## config.mk

```make
export PLATFORM = asap7
export DESIGN_NAME = cache_ctrl_nway
export DESIGN_NICKNAME = d
export VERILOG_FILES = /design/src/rtl/cache_ctrl_nway.sv
export SDC_FILE = /design/constraint.sdc
export NUM_CORES = 1
export LEC_CHECK = 0
export BUFFER_PORTS_ARGS = -buffer_cell BUFx2_ASAP7_75t_R
export CAP_MARGIN = 10
export CORE_UTILIZATION = 46
export CORNER = BC
export DETAILED_ROUTE_END_ITERATION = 8
export GPL_TIMING_DRIVEN = 0
export PLACE_DENSITY_LB_ADDON = 0.15
export SYNTH_ARGS = -nofsm -noshare
export SYNTH_HDL_FRONTEND = slang
export SYNTH_SLANG_ARGS = --single-unit
```

## constraint.sdc

```tcl
# times in ps, capacitances in fF
create_clock -name clk -period 180 [get_ports clk]
set_clock_uncertainty 15 [all_clocks]
set_input_delay 27 -clock clk [delete_from_list [all_inputs] [get_ports clk]]
set_output_delay 27 -clock clk [all_outputs]
set_load 5 [all_outputs]
```

## src/rtl/cache_ctrl_nway.sv

```systemverilog
// Control FSM for the N-way set-associative, write-back, write-allocate data cache.
// Sequences tag check, dirty-victim writeback and refill, and drives the way-indexed array strobes.
module cache_ctrl_nway #(
    parameter int unsigned  WAYS        = 2,
    parameter int unsigned  MEM_TIMEOUT = 255,
    localparam int unsigned WW          = $clog2(WAYS)
) (
    input  logic            clk,
    input  logic            rst,
    input  logic            cpu_read,
    input  logic            cpu_write,
    input  logic [WAYS-1:0] hit_way,
    input  logic [WAYS-1:0] is_valid,
    input  logic [WAYS-1:0] is_dirty,
    input  logic [WW-1:0]   lru_way,
    input  logic            mem_resp,
    output logic            cpu_ready,
    output logic [WAYS-1:0] load_data,
    output logic [WAYS-1:0] load_tag,
    output logic [WAYS-1:0] set_valid,
    output logic [WAYS-1:0] set_dirty,
    output logic [WAYS-1:0] clr_dirty,
    output logic            lru_update,
    output logic [WW-1:0]   lru_touch,
    output logic            data_in_select,
    output logic [WW-1:0]   wb_way,
    output logic            mem_read,
    output logic            mem_write,
    output logic            busy,
    output logic            error
);

    localparam int unsigned CW = $clog2(MEM_TIMEOUT + 1);

    typedef enum logic [1:0] {IDLE, CHECK, WRITEBACK, REFILL} state_t;

    state_t          state, state_n;
    logic [WW-1:0]   victim, victim_n;
    logic [CW-1:0]   cnt, cnt_n;
    logic            op_write, op_write_n;

    logic [WW-1:0]   hit_idx;
    logic [WW-1:0]   pick;
    logic [WAYS-1:0] hit_oh;
    logic [WAYS-1:0] victim_oh;
    logic            hit_multi;
    logic            timeout;

    // Hit encode and victim pick: descending scan leaves the lowest matching index.
    always_comb begin : decode
        hit_idx   = '0;
        pick      = lru_way;
        hit_oh    = '0;
        victim_oh = '0;
        for (int i = int'(WAYS) - 1; i >= 0; i--) begin
            if (hit_way[i])   hit_idx = WW'(i);
            if (!is_valid[i]) pick    = WW'(i);
        end
        hit_oh[hit_idx]   = 1'b1;
        victim_oh[victim] = 1'b1;
    end

    assign hit_multi = (hit_way & (hit_way - WAYS'(1))) != '0;
    // A response arriving on the deadline cycle takes precedence over the timeout.
    assign timeout   = (cnt == CW'(MEM_TIMEOUT)) && !mem_resp;

    always_ff @(posedge clk) begin : state_reg
        if (rst) begin
            state    <= IDLE;
            victim   <= '0;
            cnt      <= '0;
            op_write <= 1'b0;
        end else begin
            state    <= state_n;
            victim   <= victim_n;
            cnt      <= cnt_n;
            op_write <= op_write_n;
        end
    end

    always_comb begin : next_state
        state_n        = state;
        victim_n       = victim;
        cnt_n          = cnt;
        op_write_n     = op_write;
        cpu_ready      = 1'b0;
        load_data      = '0;
        load_tag       = '0;
        set_valid      = '0;
        set_dirty      = '0;
        clr_dirty      = '0;
        lru_update     = 1'b0;
        lru_touch      = '0;
        data_in_select = 1'b0;
        wb_way         = '0;
        mem_read       = 1'b0;
        mem_write      = 1'b0;
        error          = 1'b0;
        busy           = (state != IDLE);

        unique case (state)
            IDLE: begin
                if (cpu_write || cpu_read) begin
                    op_write_n = cpu_write;
                    state_n    = CHECK;
                end
            end
            CHECK: begin
                cnt_n = '0;
                if (hit_multi) begin
                    error     = 1'b1;
                    cpu_ready = 1'b1;
                    state_n   = IDLE;
                end else if (|hit_way) begin
                    cpu_ready  = 1'b1;
                    lru_update = 1'b1;
                    lru_touch  = hit_idx;
                    if (op_write) begin
                        load_data = hit_oh;
                        set_dirty = hit_oh;
                    end
                    state_n = IDLE;
                end else begin
                    victim_n = pick;
                    state_n  = (is_valid[pick] && is_dirty[pick]) ? WRITEBACK : REFILL;
                end
            end
            WRITEBACK: begin
                wb_way = victim;
                if (mem_resp) begin
                    mem_write = 1'b1;
                    cnt_n     = '0;
                    state_n   = REFILL;
                end else if (timeout) begin
                    error     = 1'b1;
                    cpu_ready = 1'b1;
                    state_n   = IDLE;
                end else begin
                    mem_write = 1'b1;
                    cnt_n     = cnt + CW'(1);
                end
            end
            REFILL: begin
                if (mem_resp) begin
                    mem_read       = 1'b1;
                    load_data      = victim_oh;
                    load_tag       = victim_oh;
                    set_valid      = victim_oh;
                    clr_dirty      = victim_oh;
                    data_in_select = 1'b1;
                    state_n        = CHECK;
                end else if (timeout) begin
                    error     = 1'b1;
                    cpu_ready = 1'b1;
                    state_n   = IDLE;
                end else begin
                    mem_read = 1'b1;
                    cnt_n    = cnt + CW'(1);
                end
            end
            default: state_n = IDLE;
        endcase
    end

endmodule

```

## asap7_excerpts/config.mk

```make
# Some lines of asap7/config.mk
# The design's config.mk overrides what is set with ?=.
export DONT_USE_CELLS          = *x1p*_ASAP7* *xp*_ASAP7*
export DONT_USE_CELLS          += SDF* ICG*
export PLACE_DENSITY ?= 0.60
export MIN_ROUTING_LAYER       ?= M2
export MIN_CLK_ROUTING_LAYER   ?= M4
export MAX_ROUTING_LAYER       ?= M7
```

## asap7_excerpts/tech.lef

```lef
# Some lines of asap7/lef/asap7_tech_1x_201209.lef
LAYER M1
  TYPE ROUTING ;
  DIRECTION VERTICAL ;
  PITCH 0.036 ;
  WIDTH 0.018 ;
END M1
LAYER M2
  TYPE ROUTING ;
  DIRECTION HORIZONTAL ;
  WIDTH 0.018 ;
  PITCH 0.045 0.036 ;
END M2
LAYER M3
  TYPE ROUTING ;
  DIRECTION VERTICAL ;
  PITCH 0.036 ;
  WIDTH 0.018 ;
END M3
LAYER M4
  TYPE ROUTING ;
  DIRECTION HORIZONTAL ;
  PITCH 0.048 ;
  WIDTH 0.024 ;
END M4
LAYER M5
  TYPE ROUTING ;
  DIRECTION VERTICAL ;
  PITCH 0.048 ;
  WIDTH 0.024 ;
END M5
LAYER M6
  TYPE ROUTING ;
  DIRECTION HORIZONTAL ;
  PITCH 0.064 ;
  WIDTH 0.032 ;
END M6
LAYER M7
  TYPE ROUTING ;
  DIRECTION VERTICAL ;
  PITCH 0.064 ;
  WIDTH 0.032 ;
  TYPE ROUTING ;
  DIRECTION VERTICAL ;
END M7
# Some lines of asap7/lef/asap7sc7p5t_28_R_1x_220121a.lef
SITE asap7sc7p5t
  CLASS CORE ;
  SIZE 0.054 BY 0.270 ;
END asap7sc7p5t
```

## asap7_excerpts/setRC.tcl

```tcl
# Some lines of asap7/setRC.tcl
# kohm/um and fF/um, for estimates until the routed wires are extracted.
set_layer_rc -layer M2 -resistance 4.62311E-02 -capacitance 1.84542E-01
set_layer_rc -layer M3 -resistance 3.63251E-02 -capacitance 1.53955E-01
set_layer_rc -layer M4 -resistance 2.03083E-02 -capacitance 1.89434E-01
set_layer_rc -layer M5 -resistance 1.93005E-02 -capacitance 1.71593E-01
set_layer_rc -layer M6 -resistance 1.18619E-02 -capacitance 1.76146E-01
set_layer_rc -layer M7 -resistance 1.25311E-02 -capacitance 1.47030E-01
set_wire_rc -signal -resistance 3.23151E-02 -capacitance 1.73323E-01
set_wire_rc -clock -resistance 5.13971E-02 -capacitance 1.44549E-01
```

## asap7_excerpts/cells.lib

```liberty
/* Parts of the Liberty data used for synthesis and timing (excerpt, values as in the source).
   Cells: for some kinds of gate, the type with the most total area after synthesis of run 1. It
   also covers part of the worst setup path after layout of run 1. Some of that path's arcs have
   their delay table, in full. The other tables are samples, cut to their first index points. Units
   and nominal conditions, the same in each file, are given once. Everything else is left out. */
/* asap7/lib/NLDM/asap7sc7p5t_AO_RVT_FF_nldm_211120.lib.gz */
library (asap7sc7p5t_AO_RVT_FF_nldm_211120) {
  delay_model : table_lookup;
  capacitive_load_unit (1,ff);
  leakage_power_unit : "1pW";
  time_unit : "1ps";
  voltage_unit : "1V";
  nom_temperature : 0;
  nom_voltage : 0.77;
  operating_conditions (PVT_0P77V_0C) {
    process : 1;
    temperature : 0;
    voltage : 0.77;
  }
  power_lut_template (power_template_7x7_x1) {
    variable_1 : input_transition_time;
    variable_2 : total_output_net_capacitance;
  }
  cell (AO21x1_ASAP7_75t_R) {
    area : 0.08748;
    leakage_power () {
      value : 82.0151;
    }
    pin (Y) {
      direction : output;
      function : "(A1 * A2) + (B)";
      internal_power () {
        related_pin : "B";
        when : "(!A1 * !A2)";
        rise_power (power_template_7x7_x1) {
          index_1 ("5, 10, 20");
          index_2 ("0.72, 1.44, 2.88");
          values ( \
            "0.124563, 0.130423, 0.135505", \
            "0.118582, 0.123404, 0.128664", \
            "0.11508, 0.119451, 0.125006" \
          );
        }
      }
    }
    pin (A1) {
      direction : input;
      capacitance : 0.620008;
    }
    pin (A2) {
      direction : input;
      capacitance : 0.634173;
    }
    pin (B) {
      direction : input;
      capacitance : 0.634463;
    }
  }
}
/* asap7/lib/NLDM/asap7sc7p5t_INVBUF_RVT_FF_nldm_220122.lib.gz */
library (asap7sc7p5t_INVBUF_RVT_FF_nldm_211120) {
  lu_table_template (delay_template_7x7_x1) {
    variable_1 : input_net_transition;
    variable_2 : total_output_net_capacitance;
  }
  cell (BUFx6f_ASAP7_75t_R) {
    area : 0.1458;
    pin (Y) {
      direction : output;
      function : "A";
      timing () {
        related_pin : "A";
        timing_sense : positive_unate;
        timing_type : combinational;
        cell_fall (delay_template_7x7_x1) {
          index_1 ("5, 10, 20, 40, 80, 160, 320");
          index_2 ("2.88, 5.76, 11.52, 23.04, 46.08, 92.16, 184.32");
          values ( \
            "11.6621, 13.293, 16.0337, 20.8956, 30.1405, 48.369, 84.7359", \
            "13.3651, 14.9841, 17.745, 22.5971, 31.841, 50.0699, 86.4332", \
            "16.4406, 18.0847, 20.795, 25.6444, 34.9128, 53.1437, 89.5148", \
            "20.8547, 22.59, 25.426, 30.38, 39.6808, 57.9089, 94.2168", \
            "27.0463, 28.9333, 31.9833, 37.1106, 46.4456, 64.7215, 101.006", \
            "35.7222, 37.8226, 41.1084, 46.4533, 55.8543, 74.0139, 110.301", \
            "48.2373, 50.5824, 54.2681, 60.1279, 69.7688, 87.9994, 124.265" \
          );
        }
      }
    }
    pin (A) {
      direction : input;
      capacitance : 1.33316;
    }
  }
  cell (INVx1_ASAP7_75t_R) {
    area : 0.04374;
    leakage_power () {
      value : 32.6162;
    }
    pin (Y) {
      direction : output;
      function : "!A";
    }
    pin (A) {
      direction : input;
      capacitance : 0.683716;
    }
  }
}
/* asap7/lib/NLDM/asap7sc7p5t_OA_RVT_FF_nldm_211120.lib.gz */
library (asap7sc7p5t_OA_RVT_FF_nldm_211120) {
  cell (OAI21x1_ASAP7_75t_R) {
    area : 0.11664;
    leakage_power () {
      value : 91.5746;
    }
    pin (Y) {
      direction : output;
      function : "(!A1 * !A2) + (!B)";
    }
    pin (A1) {
      direction : input;
      capacitance : 1.23921;
    }
    pin (A2) {
      direction : input;
      capacitance : 1.07892;
    }
    pin (B) {
      direction : input;
      capacitance : 1.37889;
    }
  }
}
/* asap7/lib/NLDM/asap7sc7p5t_SIMPLE_RVT_FF_nldm_211120.lib.gz */
library (asap7sc7p5t_SIMPLE_RVT_FF_nldm_250407) {
  lu_table_template (delay_template_7x7) {
    variable_1 : input_net_transition;
    variable_2 : total_output_net_capacitance;
  }
  cell (AND3x1_ASAP7_75t_R) {
    area : 0.08748;
    cell_leakage_power : 64.4823;
    leakage_power () {
      value : 64.4823;
    }
    pin (Y) {
      direction : output;
      function : "(A * B * C)";
    }
    pin (A) {
      direction : input;
      capacitance : 0.653322;
    }
    pin (B) {
      direction : input;
      capacitance : 0.612447;
    }
    pin (C) {
      direction : input;
      capacitance : 0.645417;
    }
  }
  cell (AND3x2_ASAP7_75t_R) {
    area : 0.10206;
    pin (Y) {
      direction : output;
      function : "(A * B * C)";
      timing () {
        related_pin : "A";
        timing_sense : positive_unate;
        timing_type : combinational;
        cell_fall (delay_template_7x7) {
          index_1 ("5, 10, 20, 40, 80, 160, 320");
          index_2 ("1.44, 2.88, 5.76, 11.52, 23.04, 46.08, 92.16");
          values ( \
            "11.9944, 14.1046, 17.7773, 24.6322, 38.078, 64.8593, 118.376", \
            "13.6799, 15.7943, 19.4755, 26.3392, 39.7976, 66.5796, 120.112", \
            "16.6254, 18.7619, 22.4657, 29.3443, 42.7888, 69.605, 123.105", \
            "20.6842, 22.9385, 26.7575, 33.7204, 47.2052, 73.9886, 127.492", \
            "26.1543, 28.5673, 32.5508, 39.6105, 53.0639, 79.942, 133.428", \
            "33.3047, 36.0418, 40.358, 47.5542, 61.0212, 87.7885, 141.333", \
            "42.6664, 45.8328, 50.6818, 58.3126, 71.9691, 98.7228, 152.259" \
          );
        }
      }
    }
    pin (A) {
      direction : input;
      capacitance : 0.654126;
    }
    pin (B) {
      direction : input;
      capacitance : 0.612335;
    }
    pin (C) {
      direction : input;
      capacitance : 0.645518;
    }
  }
}
/* asap7/lib/NLDM/asap7sc7p5t_SEQ_RVT_FF_nldm_220123.lib */
library (asap7sc7p5t_SEQ_RVT_FF_nldm_220123) {
  lu_table_template (delay_template_7x7) {
    variable_1 : input_net_transition;
    variable_2 : total_output_net_capacitance;
  }
  power_lut_template (passive_power_template_7x1) {
    variable_1 : input_transition_time;
  }
  cell (DFFHQNx1_ASAP7_75t_R) {
    area : 0.2916;
    leakage_power () {
      value : 150.698;
    }
    pin (QN) {
      direction : output;
      function : "IQN";
      timing () {
        related_pin : "CLK";
        timing_sense : non_unate;
        timing_type : rising_edge;
        cell_fall (delay_template_7x7) {
          index_1 ("5, 10, 20, 40, 80, 160, 320");
          index_2 ("0.72, 1.44, 2.88, 5.76, 11.52, 23.04, 46.08");
          values ( \
            "32.221, 35.789, 41.5655, 50.4255, 65.2031, 92.4605, 145.878", \
            "33.746, 37.3171, 43.095, 51.954, 66.7169, 93.9906, 147.409", \
            "36.461, 40.0331, 45.8049, 54.6668, 69.46, 96.7046, 150.123", \
            "40.3932, 43.9543, 49.7248, 58.5865, 73.3693, 100.627, 154.045", \
            "45.564, 49.1282, 54.8955, 63.7651, 78.5317, 105.809, 159.231", \
            "52.3004, 55.8437, 61.6145, 70.4879, 85.2735, 112.537, 165.966", \
            "60.604, 64.1543, 69.9242, 78.7897, 93.5819, 120.861, 174.31" \
          );
        }
      }
    }
    pin (CLK) {
      direction : input;
      capacitance : 0.52201;
      internal_power () {
        when : "(!D * !QN)";
        fall_power (passive_power_template_7x1) {
          index_1 ("5, 10, 20");
          values ( \
            "0.729938, 0.724046, 0.718802" \
          );
        }
      }
    }
    pin (D) {
      direction : input;
      capacitance : 0.62135;
    }
    ff (IQN,IQNN) {
      clocked_on : "CLK";
      next_state : "!D";
    }
  }
}
```

# Word level (Yosys, flattened, before mapping)

Cells that the tools add are included.
Widths: inputs -> output; s select.

Eq/ne operators: 6
Bitwise operators: 3
$lt $le $gt $ge: 5
Reductions and logical operators: 15
Multiplexer cells: 50
Add/sub/neg operators: 2

Operators by type and width:

| cell                | count |
|---|---|
| $mux 1              | 28 |
| $mux 2              | 12 |
| $mux 8              | 3 |
| $pmux 8 s3          | 1 |
| $add 8x1->8 const B | 1 |
| $eq 8x8->1 const B  | 1 |
| $pmux 2 s4          | 1 |
| $lt 1x2->1 const B  | 3 |
| $eq 2x2->1 const B  | 2 |
| $logic_and 1x1->1   | 4 |
| $ne 2x2->1 const B  | 2 |
| $pmux 1 s2          | 2 |
| $pmux 2 s2          | 1 |
| $reduce_and 2->1    | 2 |
| $reduce_bool 2->1   | 2 |
| $reduce_or 2->1     | 2 |
| $reduce_and 3->1    | 1 |
| $reduce_bool 3->1   | 1 |
| $and 2x2->2         | 1 |
| $demux 1 s1         | 2 |
| $eq 2x1->1 const B  | 1 |
| $ge 1x1->1 const B  | 2 |
| $logic_not 2->1     | 1 |
| $not 1->1           | 2 |
| other kinds (3)     | 3 |

Output and inout port bits: 19
Input port bits: 12
Flip-flop bits (word level): 12

# Depth between registers and ports, before layout

Gate-level depths: netlist of run 1.

Depth in word-level cells: 10
Mapped depth: 5
Gate-level depth less buffers: 4

# Least setup slack after synthesis of run 1

OpenSTA, ideal clock, no wires.

Kind: reg2out
From: register cnt[0]
To: output mem_write
Stages on the path, launching flop included: 4
Required time: 138.0 ps
Setup slack: -11.6 ps
Path buffers: 0
Arrival time: 149.6 ps
Cells stage by stage: DFFHQNx1 > OR5x2 > OR3x1 > AND3x1

Longest elaborated chain between the ends: 5

Ends and longest elaborated chain:

| what                   | RTL line | text |
|---|---|---|
| from (decl)            | 39       | `logic [CW-1:0] cnt, cnt_n;` |
| from (signal assigned) | 76       | `cnt <= cnt_n;` |
| $eq 8x8->1             | 65       | `assign timeout = (cnt == CW'(MEM_TIMEOUT)) && !mem_resp;` |
| $logic_and 1x1->1      | 65       |  |
| $mux 1                 | 134      | `end else if (timeout) begin` |
| $mux 1                 | --       |  |
| $mux 1                 | 101      | `unique case (state)` |
| to (decl)              | 28       | `output logic mem_write,` |

No other way between the ends.

# Final worst setup path of run 1

Ends and elaborated chain as after synthesis.

# The excerpt's cells in the synthesized netlist of run 1

Instances and area:

| cell type                     | count | total area (um^2) |
|---|---|---|
| DFFHQNx1                      | 12    | 3.499 |
| AO21x1                        | 11    | 0.962 |
| OAI21x1                       | 8     | 0.933 |
| AND3x1                        | 9     | 0.787 |
| INVx1                         | 14    | 0.612 |
| types not in the excerpt (20) | 55    | 5.555 |
| all cells                     | 109   | 12.349 |

# Worst setup path after layout of run 1, arc by arc

With extracted wires. A load is pins plus wire; the timer also models wire resistance, so a delay can differ from the table's value at that load.

Kind: reg2out
Launch clock arrival: 30.6 ps

Arcs:

| cell type | timing arc | edges        | wire delay to the input (ps) | input slew (ps) | fanout | load (fF) | cell delay (ps) |
|---|---|---|---|---|---|---|---|
| DFFHQNx1  | CLK -> QN  | rise -> fall | 0.0                          | 18.6            | 4      | 2.78      | 44.9 |
| OR5x2     | C -> Y     | fall -> fall | 0.2                          | 24.6            | 2      | 2.28      | 42.5 |
| OR3x2     | B -> Y     | fall -> fall | 0.2                          | 16.3            | 3      | 2.96      | 29.3 |
| AND3x2    | A -> Y     | fall -> fall | 0.4                          | 14.4            | 1      | 1.38      | 14.9 |
| BUFx6f    | A -> Y     | fall -> fall | 0.1                          | 6.4             | 1      | 5.30      | 13.3 |

Arrival time: 177.0 ps
Required time: 138.0 ps
Setup slack: -39.0 ps

==> results.json, run 1 <==
{
  "power_leakage_nw": 15.8,
  "reg2reg_to": "cnt[7]",
  "report.final.setup_viol": 24,
  "area_growth_pct": 57.9,
  "drt_wl_total_um": 281,
  "ys_seq_elements": 12,
  "cts-htree-levels": 1,
  "worst_slew_pin_slew_ps": 49.2,
  "grt-ovfl-total": 0,
  "n_antenna_cell": 0,
  "design_area_um2": 19.5,
  "gp_congestion": 0.491,
  "fin_crit_ps": 219,
  "clkSlewWorstSetupHoldPaths_ps": 19,
  "fillers": 123,
  "hp-start": "rst",
  "postRouteAntennaNets": 0,
  "critPathKind": "flip-flop to output pin",
  "report.final.slew_viol_count": 0,
  "post-dp-hpwl_um": 206,
  "drt-m2-wl_um": 104,
  "yosysSeqAreaShare_pct": 28.3,
  "async_flop_share_pct": 0,
  "fin_cells": 199,
  "run_status": "finished with violations",
  "path_depth": 4,
  "syn-cell-area_um2": 12.3,
  "fin_nets": 176,
  "hold_end": "cnt[7]",
  "clkSinkCount": 12,
  "grt_setup_unrepaired": "true",
  "io_buffers": 29,
  "drtPass1Iterations": 2,
  "cp_data_arrival_time_ps": 177,
  "critPathTopFamily": "simple AND/OR/NAND/NOR gates",
  "pin_count": 31,
  "wl_m4_um": 32,
  "synth_area_leader_cell": "DFFHQNx1",
  "die_h_um": 7.18,
  "worstPathCellList": "OR5x2 -> OR3x2 -> AND3x2 -> BUFx6f",
  "post-place-ws_ps": -25.4,
  "ir_drop_mv": 6.09,
  "routed_via_density": 5.81,
  "syn_inst": 109,
  "placed_cells": 174,
  "clock_latency_ps": 31,
  "grt_pass1_vias": 1131,
  "ys.flop_type": "DFFHQNx1",
  "slowest_delay_ps": 45,
  "drive_above_1_share_pct": 60.1,
  "grt_usage_pct": 7.04,
  "min_period_over_period_pct": 122,
  "clock_tree.buffer_depth": 2,
  "cp.buffers_inverters": 1,
  "cp_max_fo": 4,
  "cp-startpoint": "cnt[0]",
  "hold_viol_final": 0,
  "synth.net_count": 121,
  "cts_made_buffers": 3,
  "grt_pass1_wl_um": 469,
  "drc": 0,
  "start_util_pct": 49.5,
  "coreArea_um2": 24.9,
  "r2r_slack_ps": -29,
  "cts_tree": "built",
  "r2r_cells": 7,
  "wire_per_inst_um": 1.41,
  "r2r_start": "cnt[0]",
  "ys_warn_count": 1,
  "synth_cell_types": 25,
  "vias": 1157,
  "relSlewSlack_pct": 84.6,
  "powerDensity_mw_per_mm2": 14400,
  "cp-end-kind": "output pin",
  "finalWorstSetupSlack_ps": -39.0,
  "hold_depth": 3,
  "synth_top_area_share_pct": 28.3,
  "route.m3.wl_um": 137,
  "drt_iter0_markers": 24,
  "violations": "negative setup slack",
  "crit_slowest_cell": "DFFHQNx1",
  "die_w_um": 7.18,
  "die_area_um2": 51.6,
  "synth.area.top_cells": "DFFHQNx1 28%, AO21x1 7.8%, OAI21x1 7.6%",
  "largest_register_ffs": 8,
  "grt_start_max_net_pins": 11,
  "cts_root_buf": "BUFx2",
  "fmax_mhz": 4570,
  "placed_cell_area_um2": 15.6,
  "crit_required_ps": 138,
  "cp-start-kind": "flip-flop",
  "num_rows": 18,
  "syn_area_per_cell_um2": 0.113,
  "min_path_type": "input port to flip-flop",
  "cap_violations": 0
}
==> report_power, final <==
group	switching, mW	total (mW)	internal (mW)
logic	0.0497	0.102	0.0523
registers	0.00187	0.107	0.105
clock network	0.0359	0.0717	0.0358
total	0.0874	0.280	0.193
==> per-layer routing <==
layer  share of wire (%)  GRT usage, %
M2                    37          14.8
M5                   2.8          1.59
M7                     0             0
M4                    11          3.61
M3                    49          14.3
M6                     0             0
==> worst register-to-register path, delay by kind of cell (launching register included) <==
family | cells | stage delay (ps)
AOI/OAI and AO/OA | 1 | 8
buffers and inverters | 3 | 41
DFF | 1 | 45
and+or+nand+nor | 3 | 91
==> per-stage QoR <==
step                      hold slack, ps  TNS, ps  utilization (%)  power (mW)
after CTS                           2.28     -408             74.9       0.276
after floorplan                     6.73    -13.2                -       0.166
after global placement              24.7    -86.0             62.7       0.183
final                               2.15     -497             78.2       0.280
after global routing                1.72     -609             78.2       0.287
after detailed placement            25.2    -90.4             62.7       0.184
==> how the worst max path moves through the flow <==
stage	to
floorplan	mem_write
global placement	mem_read
detailed placement	mem_read
CTS	mem_write
global route	error
finish	mem_write
==> placed cells by master (no fill, tap or decap) <==
master | Yosys | routed
NOR2x1 | 4 | 3
BUFx3 | 2 | 23
NOR2x2 | 0 | 1
NOR3x1 | 2 | 1
OR2x4 | 1 | 1
DFFHQNx1 | 12 | 12
OAI21x1 | 8 | 8
AND3x1 | 9 | 5
AND2x2 | 8 | 5
OR3x1 | 4 | 3
INVx4 | 0 | 1
AO221x1 | 1 | 1
AOI221x1 | 1 | 1
OR5x1 | 1 | 1
OA21x2 | 3 | 3
AND3x2 | 0 | 4
BUFx2 | 6 | 21
AND4x2 | 0 | 1
BUFx6f | 0 | 17
INVx2 | 0 | 1
INVx3 | 0 | 1
OR3x2 | 0 | 1
AND2x4 | 0 | 3
BUFx4f | 0 | 1
OR4x1 | 1 | 1
OA211x2 | 3 | 3
INVx1 | 14 | 11
NOR3x2 | 0 | 1
AO32x1 | 2 | 2
AOI21x1 | 4 | 4
OR2x2 | 6 | 6
NAND2x1 | 3 | 3
XOR2x2 | 1 | 1
AO21x1 | 11 | 9
AO21x2 | 0 | 2
OR5x2 | 1 | 1
==> cell families after synthesis <==
logic type | synth area share (%)
compound gates | 29.2
xor+xnor | 1.30
buf+inv | 9.92
flops | 28.3
simple gates | 31.3
==> repair_timing <==
item | 4_1_cts | 5_1_grt
gates cloned | 0 | 0
pin swaps | 9 | 4
setup endpoints to repair | 19 | 25
endpoints found under the hold margin | 3 | 0
hold buffers | 2 | 0
setup buffers | 12 | 7
gates resized for setup | 56 | 7
==> cells in the mapped netlist (2+ instances only) <==
cell	number
INVx1	14
DFFHQNx1	12
AO21x1	11
AND3x1	9
AND2x2	8
OAI21x1	8
BUFx2	6
OR2x2	6
AOI21x1	4
NOR2x1	4
OR3x1	4
NAND2x1	3
OA211x2	3
OA21x2	3
AO32x1	2
BUFx3	2
NOR3x1	2
==> cell type report <==
type,count,area (µm²),share of cell area (%)
repair buffers,50,5.12,26.3
inverters,14,0.700,3.59
plain buffers,8,0.685,3.52
clock buffers,4,0.335,1.72
well taps,36,1.05,5.39
multi-input cells,75,8.11,41.6
flip-flops and latches,12,3.50,18.0
Power figures use the tool's default switching activity.
==> run 2: changes to the inputs <==
Settings changed: ABC_AREA set to 1, CORE_UTILIZATION 46 to 47.
==> run 2 against run 1 <==
Compared with the run above:
- the run still ends with negative setup slack unresolved
- count of clock-buffer cells in the layout stayed put
- utilization is 0.13 points higher
- hold slack worse by 0.16 ps
- total power is 0.64% higher
- non-clock buffer count is 5 higher
- fmax is 3.4% lower
- die area is 7.7% higher
- sequential power hardly changed
- sequential cell count stayed put
- first-iteration DRC count is 21% higher
- register-to-register slack better by 22 ps
- wire length is 16% higher
- critical endpoint is now cpu_ready
==> results.json, run 2 <==
{
  "syn_area_per_cell_um2": 0.107,
  "ys_warn_count": 1,
  "grt_start_max_net_pins": 10,
  "fin_crit_ps": 227,
  "num_rows": 19,
  "syn-cell-area_um2": 14.0,
  "drtPass1Iterations": 2,
  "clkSinkCount": 12,
  "cp-start-kind": "flip-flop",
  "routed_via_density": 5.54,
  "async_flop_share_pct": 0,
  "vias": 1269,
  "drive_above_1_share_pct": 57.1,
  "area_growth_pct": 55.2,
  "grt_pass1_vias": 1219,
  "share_comb_of_total_power_pct": 36.5,
  "worst_slew_pin_slew_ps": 49.0,
  "cts-htree-levels": 1,
  "run_status": "finished with violations",
  "power_leakage_nw": 17.0,
  "die_w_um": 7.45,
  "synth_top_area_share_pct": 25.0,
  "synth.net_count": 143,
  "powerDensity_mw_per_mm2": 13000,
  "syn_inst": 131,
  "die_area_um2": 55.6,
  "pin_count": 31,
  "hold_viol_final": 0,
  "ys_seq_elements": 12,
  "seqPwrFrac_pct": 37.6,
  "pwr-share-clk_pct": 25.9,
  "postRouteAntennaNets": 0,
  "yosys-top-cells-count": "22 x INVx1, 16 x AO21x1, 13 x AND3x1, 12 x DFFHQNx1, 11 x NOR2x1",
  "cp-end-kind": "output pin",
  "drt_iter0_markers": 29,
  "yosysMostFrequentCell": "INVx1",
  "critPathKind": "flip-flop to output pin",
  "design_area_um2": 21.7,
  "fillers": 138,
  "grt_usage_pct": 6.96,
  "clkSlewWorstSetupHoldPaths_ps": 19,
  "final_common_cell": "BUFx3",
  "post-dp-hpwl_um": 232,
  "grt_pass1_wl_um": 514,
  "p_sw_mw": 0.0916,
  "die_h_um": 7.45,
  "cts_tree": "built",
  "wire_per_inst_um": 1.42,
  "cap_violations": 0,
  "cts_made_buffers": 3,
  "synth.area.top_cells": "DFFHQNx1 25%, AO21x1 10%, AND3x1 8.1%",
  "gp_congestion": 0.492,
  "min_period_over_period_pct": 126,
  "layout_common_cells": "31 x BUFx3, 21 x BUFx2, 18 x INVx1",
  "relSlewSlack_pct": 84.7,
  "grt_setup_unrepaired": "true",
  "finalWorstSetupSlack_ps": -46.7,
  "synth_cell_types": 24,
  "crit_required_ps": 138,
  "cp_max_fo": 4,
  "yosysSeqAreaShare_pct": 25.0,
  "report.final.slew_viol_count": 0,
  "io_buffers": 29,
  "placed_cell_area_um2": 17.6,
  "drt_wl_total_um": 325,
  "fmax_mhz": 4410,
  "ir_drop_mv": 6.23,
  "fin_nets": 204,
  "cp_data_arrival_time_ps": 185,
  "start_util_pct": 50.5,
  "cts_root_buf": "BUFx2",
  "largest_register_ffs": 8,
  "violations": "negative setup slack",
  "clock_tree.buffer_depth": 2,
  "report.final.setup_viol": 22,
  "clock_latency_ps": 31,
  "min_path_type": "input port to flip-flop",
  "p_sw_share_pct": 32.5,
  "synth_area_leader_cell": "DFFHQNx1",
  "grt-ovfl-total": 0,
  "power_mw": 0.282,
  "n_antenna_cell": 0,
  "drc": 0,
  "intPower_mw": 0.190,
  "coreArea_um2": 27.7,
  "ys.flop_type": "DFFHQNx1"
}
[run 2: cell types whose count changed after synthesis, moves of 3 or more]
cell / change
OAI21x1: -3
OR2x2: -5
NOR2x2: +4
NAND2x1: +5
OA21x2: +3
OR3x1: -3
AO21x1: +5
AND2x2: -3
AND3x1: +4
AOI21x1: +5
INVx1: +8
NOR2x1: +7
[run 2: path summary, 6_finish.rpt]
check                    from         to  slack, ps  depth (start not counted)
setup / recovery       cnt[2]  cpu_ready        -47                          7
setup reg to reg       cnt[2]     cnt[5]         -7                          8
hold / removal    is_valid[1]     victim          2                          3
hold reg to reg        cnt[7]     cnt[7]         36                          3
[run 2: kinds of logic (layout without fill, tap and decap cells)]
kind of cell | count (synthesis) | count (layout) | synth area share [%]
AOI/OAI and AO/OA | 38 | 38 | 27.9
xor gates and xnor gates | 1 | 1 | 1.15
buffers and inverters | 33 | 93 | 13.0
DFF | 12 | 12 | 25.0
and+or+nand+nor | 47 | 47 | 32.8
[run 2: critical path, cell delays in order (launching register included)]
cell and delay [ps]:
DFFHQNx1 43, NOR2x1 18, NAND2x2 17, NOR2x2 15, NAND2x2 13, INVx2 7
OR3x2 23, BUFx6f 14
[run 2: final cells by class]
type / count / area [µm²] / share of cell area, %
Multi-Input combinational cell: 86 / 9.43 / 43.5
Clock buffer: 4 / 0.335 / 1.55
Timing Repair Buffer: 56 / 5.29 / 24.4
Buffer: 7 / 0.656 / 3.02
Inverter: 26 / 1.36 / 6.25
Tap cell: 38 / 1.11 / 5.11
Sequential cell: 12 / 3.51 / 16.2
[run 2: metal layers]
metal	wire length [µm]	track usage (%)	vias up
M3	167	14.6	79
M2	123	14.3	644
M4	25	3.12	13
M5	8	1.70	0
M6	0	0	0
M1	-	-	533
M7	0	0	-
[run 2: repair_timing]
item / in CTS / in global routing
gates resized for setup: 33 / 17
pin swaps: 10 / 12
setup buffers: 14 / 14
hold buffers: 1 / 0
hold endpoints to repair: 3 / 0
endpoints found under the setup margin: 18 / 25
[run 2: power groups by stage]
stage / Clock (mW) / Combinational (mW) / Sequential [mW]
2_1_floorplan: 0 / 0.0597 / 0.110
5_1_grt: 0.0765 / 0.106 / 0.106
4_1_cts: 0.0731 / 0.0929 / 0.106
3_5_place_dp: 0 / 0.0770 / 0.110
6_report: 0.0730 / 0.103 / 0.106
3_3_place_gp: 0 / 0.0762 / 0.110
[run 2: through the flow]
stage	std cells	hold WS, ps	worst slack (ps)	util, %	TNS, ps
after floorplan	131	23.3	-10.9	-	-26.2
after global placement	198	27.5	-30.4	63.4	-119
after detailed placement	198	27.5	-32.3	63.4	-133
after CTS	217	1.30	-43.7	71.9	-409
after global routing	229	0.894	-51.4	78.3	-511
final	229	1.99	-46.7	78.3	-400
==> run 3: changes to the inputs <==
Settings changed: BUFFER_PORTS_ARGS -buffer_cell BUFx2_ASAP7_75t_R to not set, CORE_ASPECT_RATIO set to 1.25, CORE_UTILIZATION 47 to 50, DONT_BUFFER_PORTS set to 1.
==> run 3 against run 2 <==
Compared with the run above:
- the run still ends with negative setup slack unresolved
- die area decreased by 4.2%
- combinational power decreased by 24%
- highest routed layer unchanged
- largest power group unchanged
- sequential cell count unchanged
- wire length decreased by 8.9%
==> results.json, run 3 (synthesized netlist as in run 2, its figures left out) <==
{
  "run_status": "finished with violations",
  "violations": "negative setup slack",
  "drt_iter0_markers": 4,
  "cp_data_arrival_time_ps": 171,
  "pin_count": 31,
  "min_period_over_period_pct": 118,
  "min_path_type": "input port to flip-flop",
  "largest_register_ffs": 8,
  "coreArea_um2": 26.6,
  "worst_slew_pin_slew_ps": 47.3,
  "n_antenna_cell": 0,
  "cts_made_buffers": 3,
  "clkSlewWorstSetupHoldPaths_ps": 16,
  "power_mw": 0.240,
  "post-dp-hpwl_um": 220,
  "num_rows": 21,
  "cap_violations": 0,
  "drive_above_1_share_pct": 49.0,
  "die_w_um": 6.73,
  "critPathKind": "flip-flop to output pin",
  "grt_pass1_wl_um": 477,
  "die_area_um2": 53.2,
  "power_leakage_nw": 13.8,
  "hold_viol_final": 0,
  "setup_tns_ps": -284,
  "grt-ovfl-total": 0,
  "ir_drop_mv": 6.46,
  "intPower_mw": 0.160,
  "gp_congestion": 0.459,
  "report.final.setup_viol": 17,
  "drtPass1Iterations": 2,
  "r2r_start": "cnt[2]",
  "clock_tree.buffer_depth": 2,
  "postRouteAntennaNets": 0,
  "vias": 1136,
  "layout_common_cells": "19 x INVx1, 14 x AO21x1, 14 x BUFx2",
  "area_growth_pct": 34.7,
  "grt_pass1_vias": 1119,
  "hp-start": "mem_resp",
  "final_common_cell": "INVx1",
  "grt_start_max_net_pins": 10,
  "grt_usage_pct": 7.31,
  "start_util_pct": 52.5,
  "cp-start-kind": "flip-flop",
  "drc": 0,
  "pwr-share-clk_pct": 23.0,
  "report.final.slew_viol_count": 0,
  "placed_cells": 173,
  "reg2reg_to": "cnt[6]",
  "powerDensity_mw_per_mm2": 12700,
  "clkSinkCount": 12,
  "cp_max_fo": 3,
  "relSlewSlack_pct": 85.2,
  "share_comb_of_total_power_pct": 32.6,
  "seqPwrFrac_pct": 44.4,
  "fmax_mhz": 4710,
  "finalWorstSetupSlack_ps": -32.5,
  "routed_via_density": 5.71,
  "clock_latency_ps": 30,
  "fin_crit_ps": 213,
  "hold_end": "cnt[6]",
  "cts-htree-levels": 1,
  "crit_required_ps": 138,
  "fin_cells": 199,
  "fin_nets": 171,
  "cts_root_buf": "BUFx2",
  "cts_tree": "built",
  "fin_hold_ws_ps": 2.29,
  "fillers": 143,
  "hold_depth": 3,
  "r2r_cells": 9,
  "fin_util_pct": 70.7,
  "r2r_slack_ps": -13,
  "cp-end-kind": "output pin",
  "wire_per_inst_um": 1.49,
  "drt_wl_total_um": 296,
  "die_h_um": 7.91,
  "p_sw_mw": 0.0801,
  "io_buffers": 0,
  "grt_setup_unrepaired": "true",
  "p_sw_share_pct": 33.4
}
==> run 3: cell types whose count changed in the layout (fill, tap and decap cells not counted), sizes merged <==
cell,delta
BUF,-34
==> run 3: area by class of cell <==
| type | count | area [µm²] | share of cell area [%] |
|---|---|---|---|
| multi-input cells | 86 | 9.74 | 51.7 |
| repair buffers | 23 | 2.16 | 11.5 |
| inverters | 26 | 1.33 | 7.04 |
| clock buffers | 3 | 0.219 | 1.16 |
| flip-flops and latches | 12 | 3.51 | 18.7 |
| plain buffers | 7 | 0.656 | 3.48 |
| well taps | 42 | 1.22 | 6.50 |
==> run 3: worst max path at each step <==
stage | slack (ps) | from | end
final | -33 | cnt[2] | cpu_ready
after global routing | -39 | cnt[2] | cpu_ready
after CTS | -33 | cnt[3] | cpu_ready
after detailed placement | -22 | cnt[0] | cpu_ready
after global placement | -20 | cnt[0] | cpu_ready
after floorplan | -11 | cnt[0] | cpu_ready
==> run 3: what timing repair did <==
item                                    4_1_cts  5_1_grt
hold endpoints to repair                      6        0
pin swaps                                     9       11
endpoints found under the setup margin       17       19
cloned                                        0        0
setup buffers                                12        6
gates resized for setup                      16       10
hold buffers                                  6        0
==> run 3: power by group through the flow <==
stage	clock network [mW]	registers, mW	logic [mW]
final	0.0551	0.106	0.0781
after global routing	0.0601	0.106	0.0806
after CTS	0.0564	0.106	0.0721
after detailed placement	0	0.110	0.0640
after global placement	0	0.110	0.0637
after floorplan	0	0.110	0.0597
==> run 3: per-stage QoR <==
step	cell area (µm²)	setup slack, ps
finish	18.8	-32.5
global route	18.8	-39.4
CTS	18.0	-32.8
detailed placement	15.6	-21.9
global placement	15.6	-19.6
floorplan	14.3	-10.9
==> run 3: layer usage <==
| layer | wire length, µm | vias up | GRT usage (%) |
|---|---|---|---|
| M6 | 0 | 0 | 0 |
| M3 | 153 | 53 | 16.3 |
| M2 | 96 | 600 | 12.8 |
| M5 | 15 | 0 | 3.49 |
| M7 | 0 | - | 0 |
| M4 | 31 | 17 | 2.88 |
| M1 | - | 466 | - |
==> run 3: critical path: stages (launching register included) <==
cell and delay (ps):
DFFHQNx1 42, NOR2x1 17, NAND2x2 16, NOR2x2 14
NAND2x2 12, INVx2 7, OR3x2 31
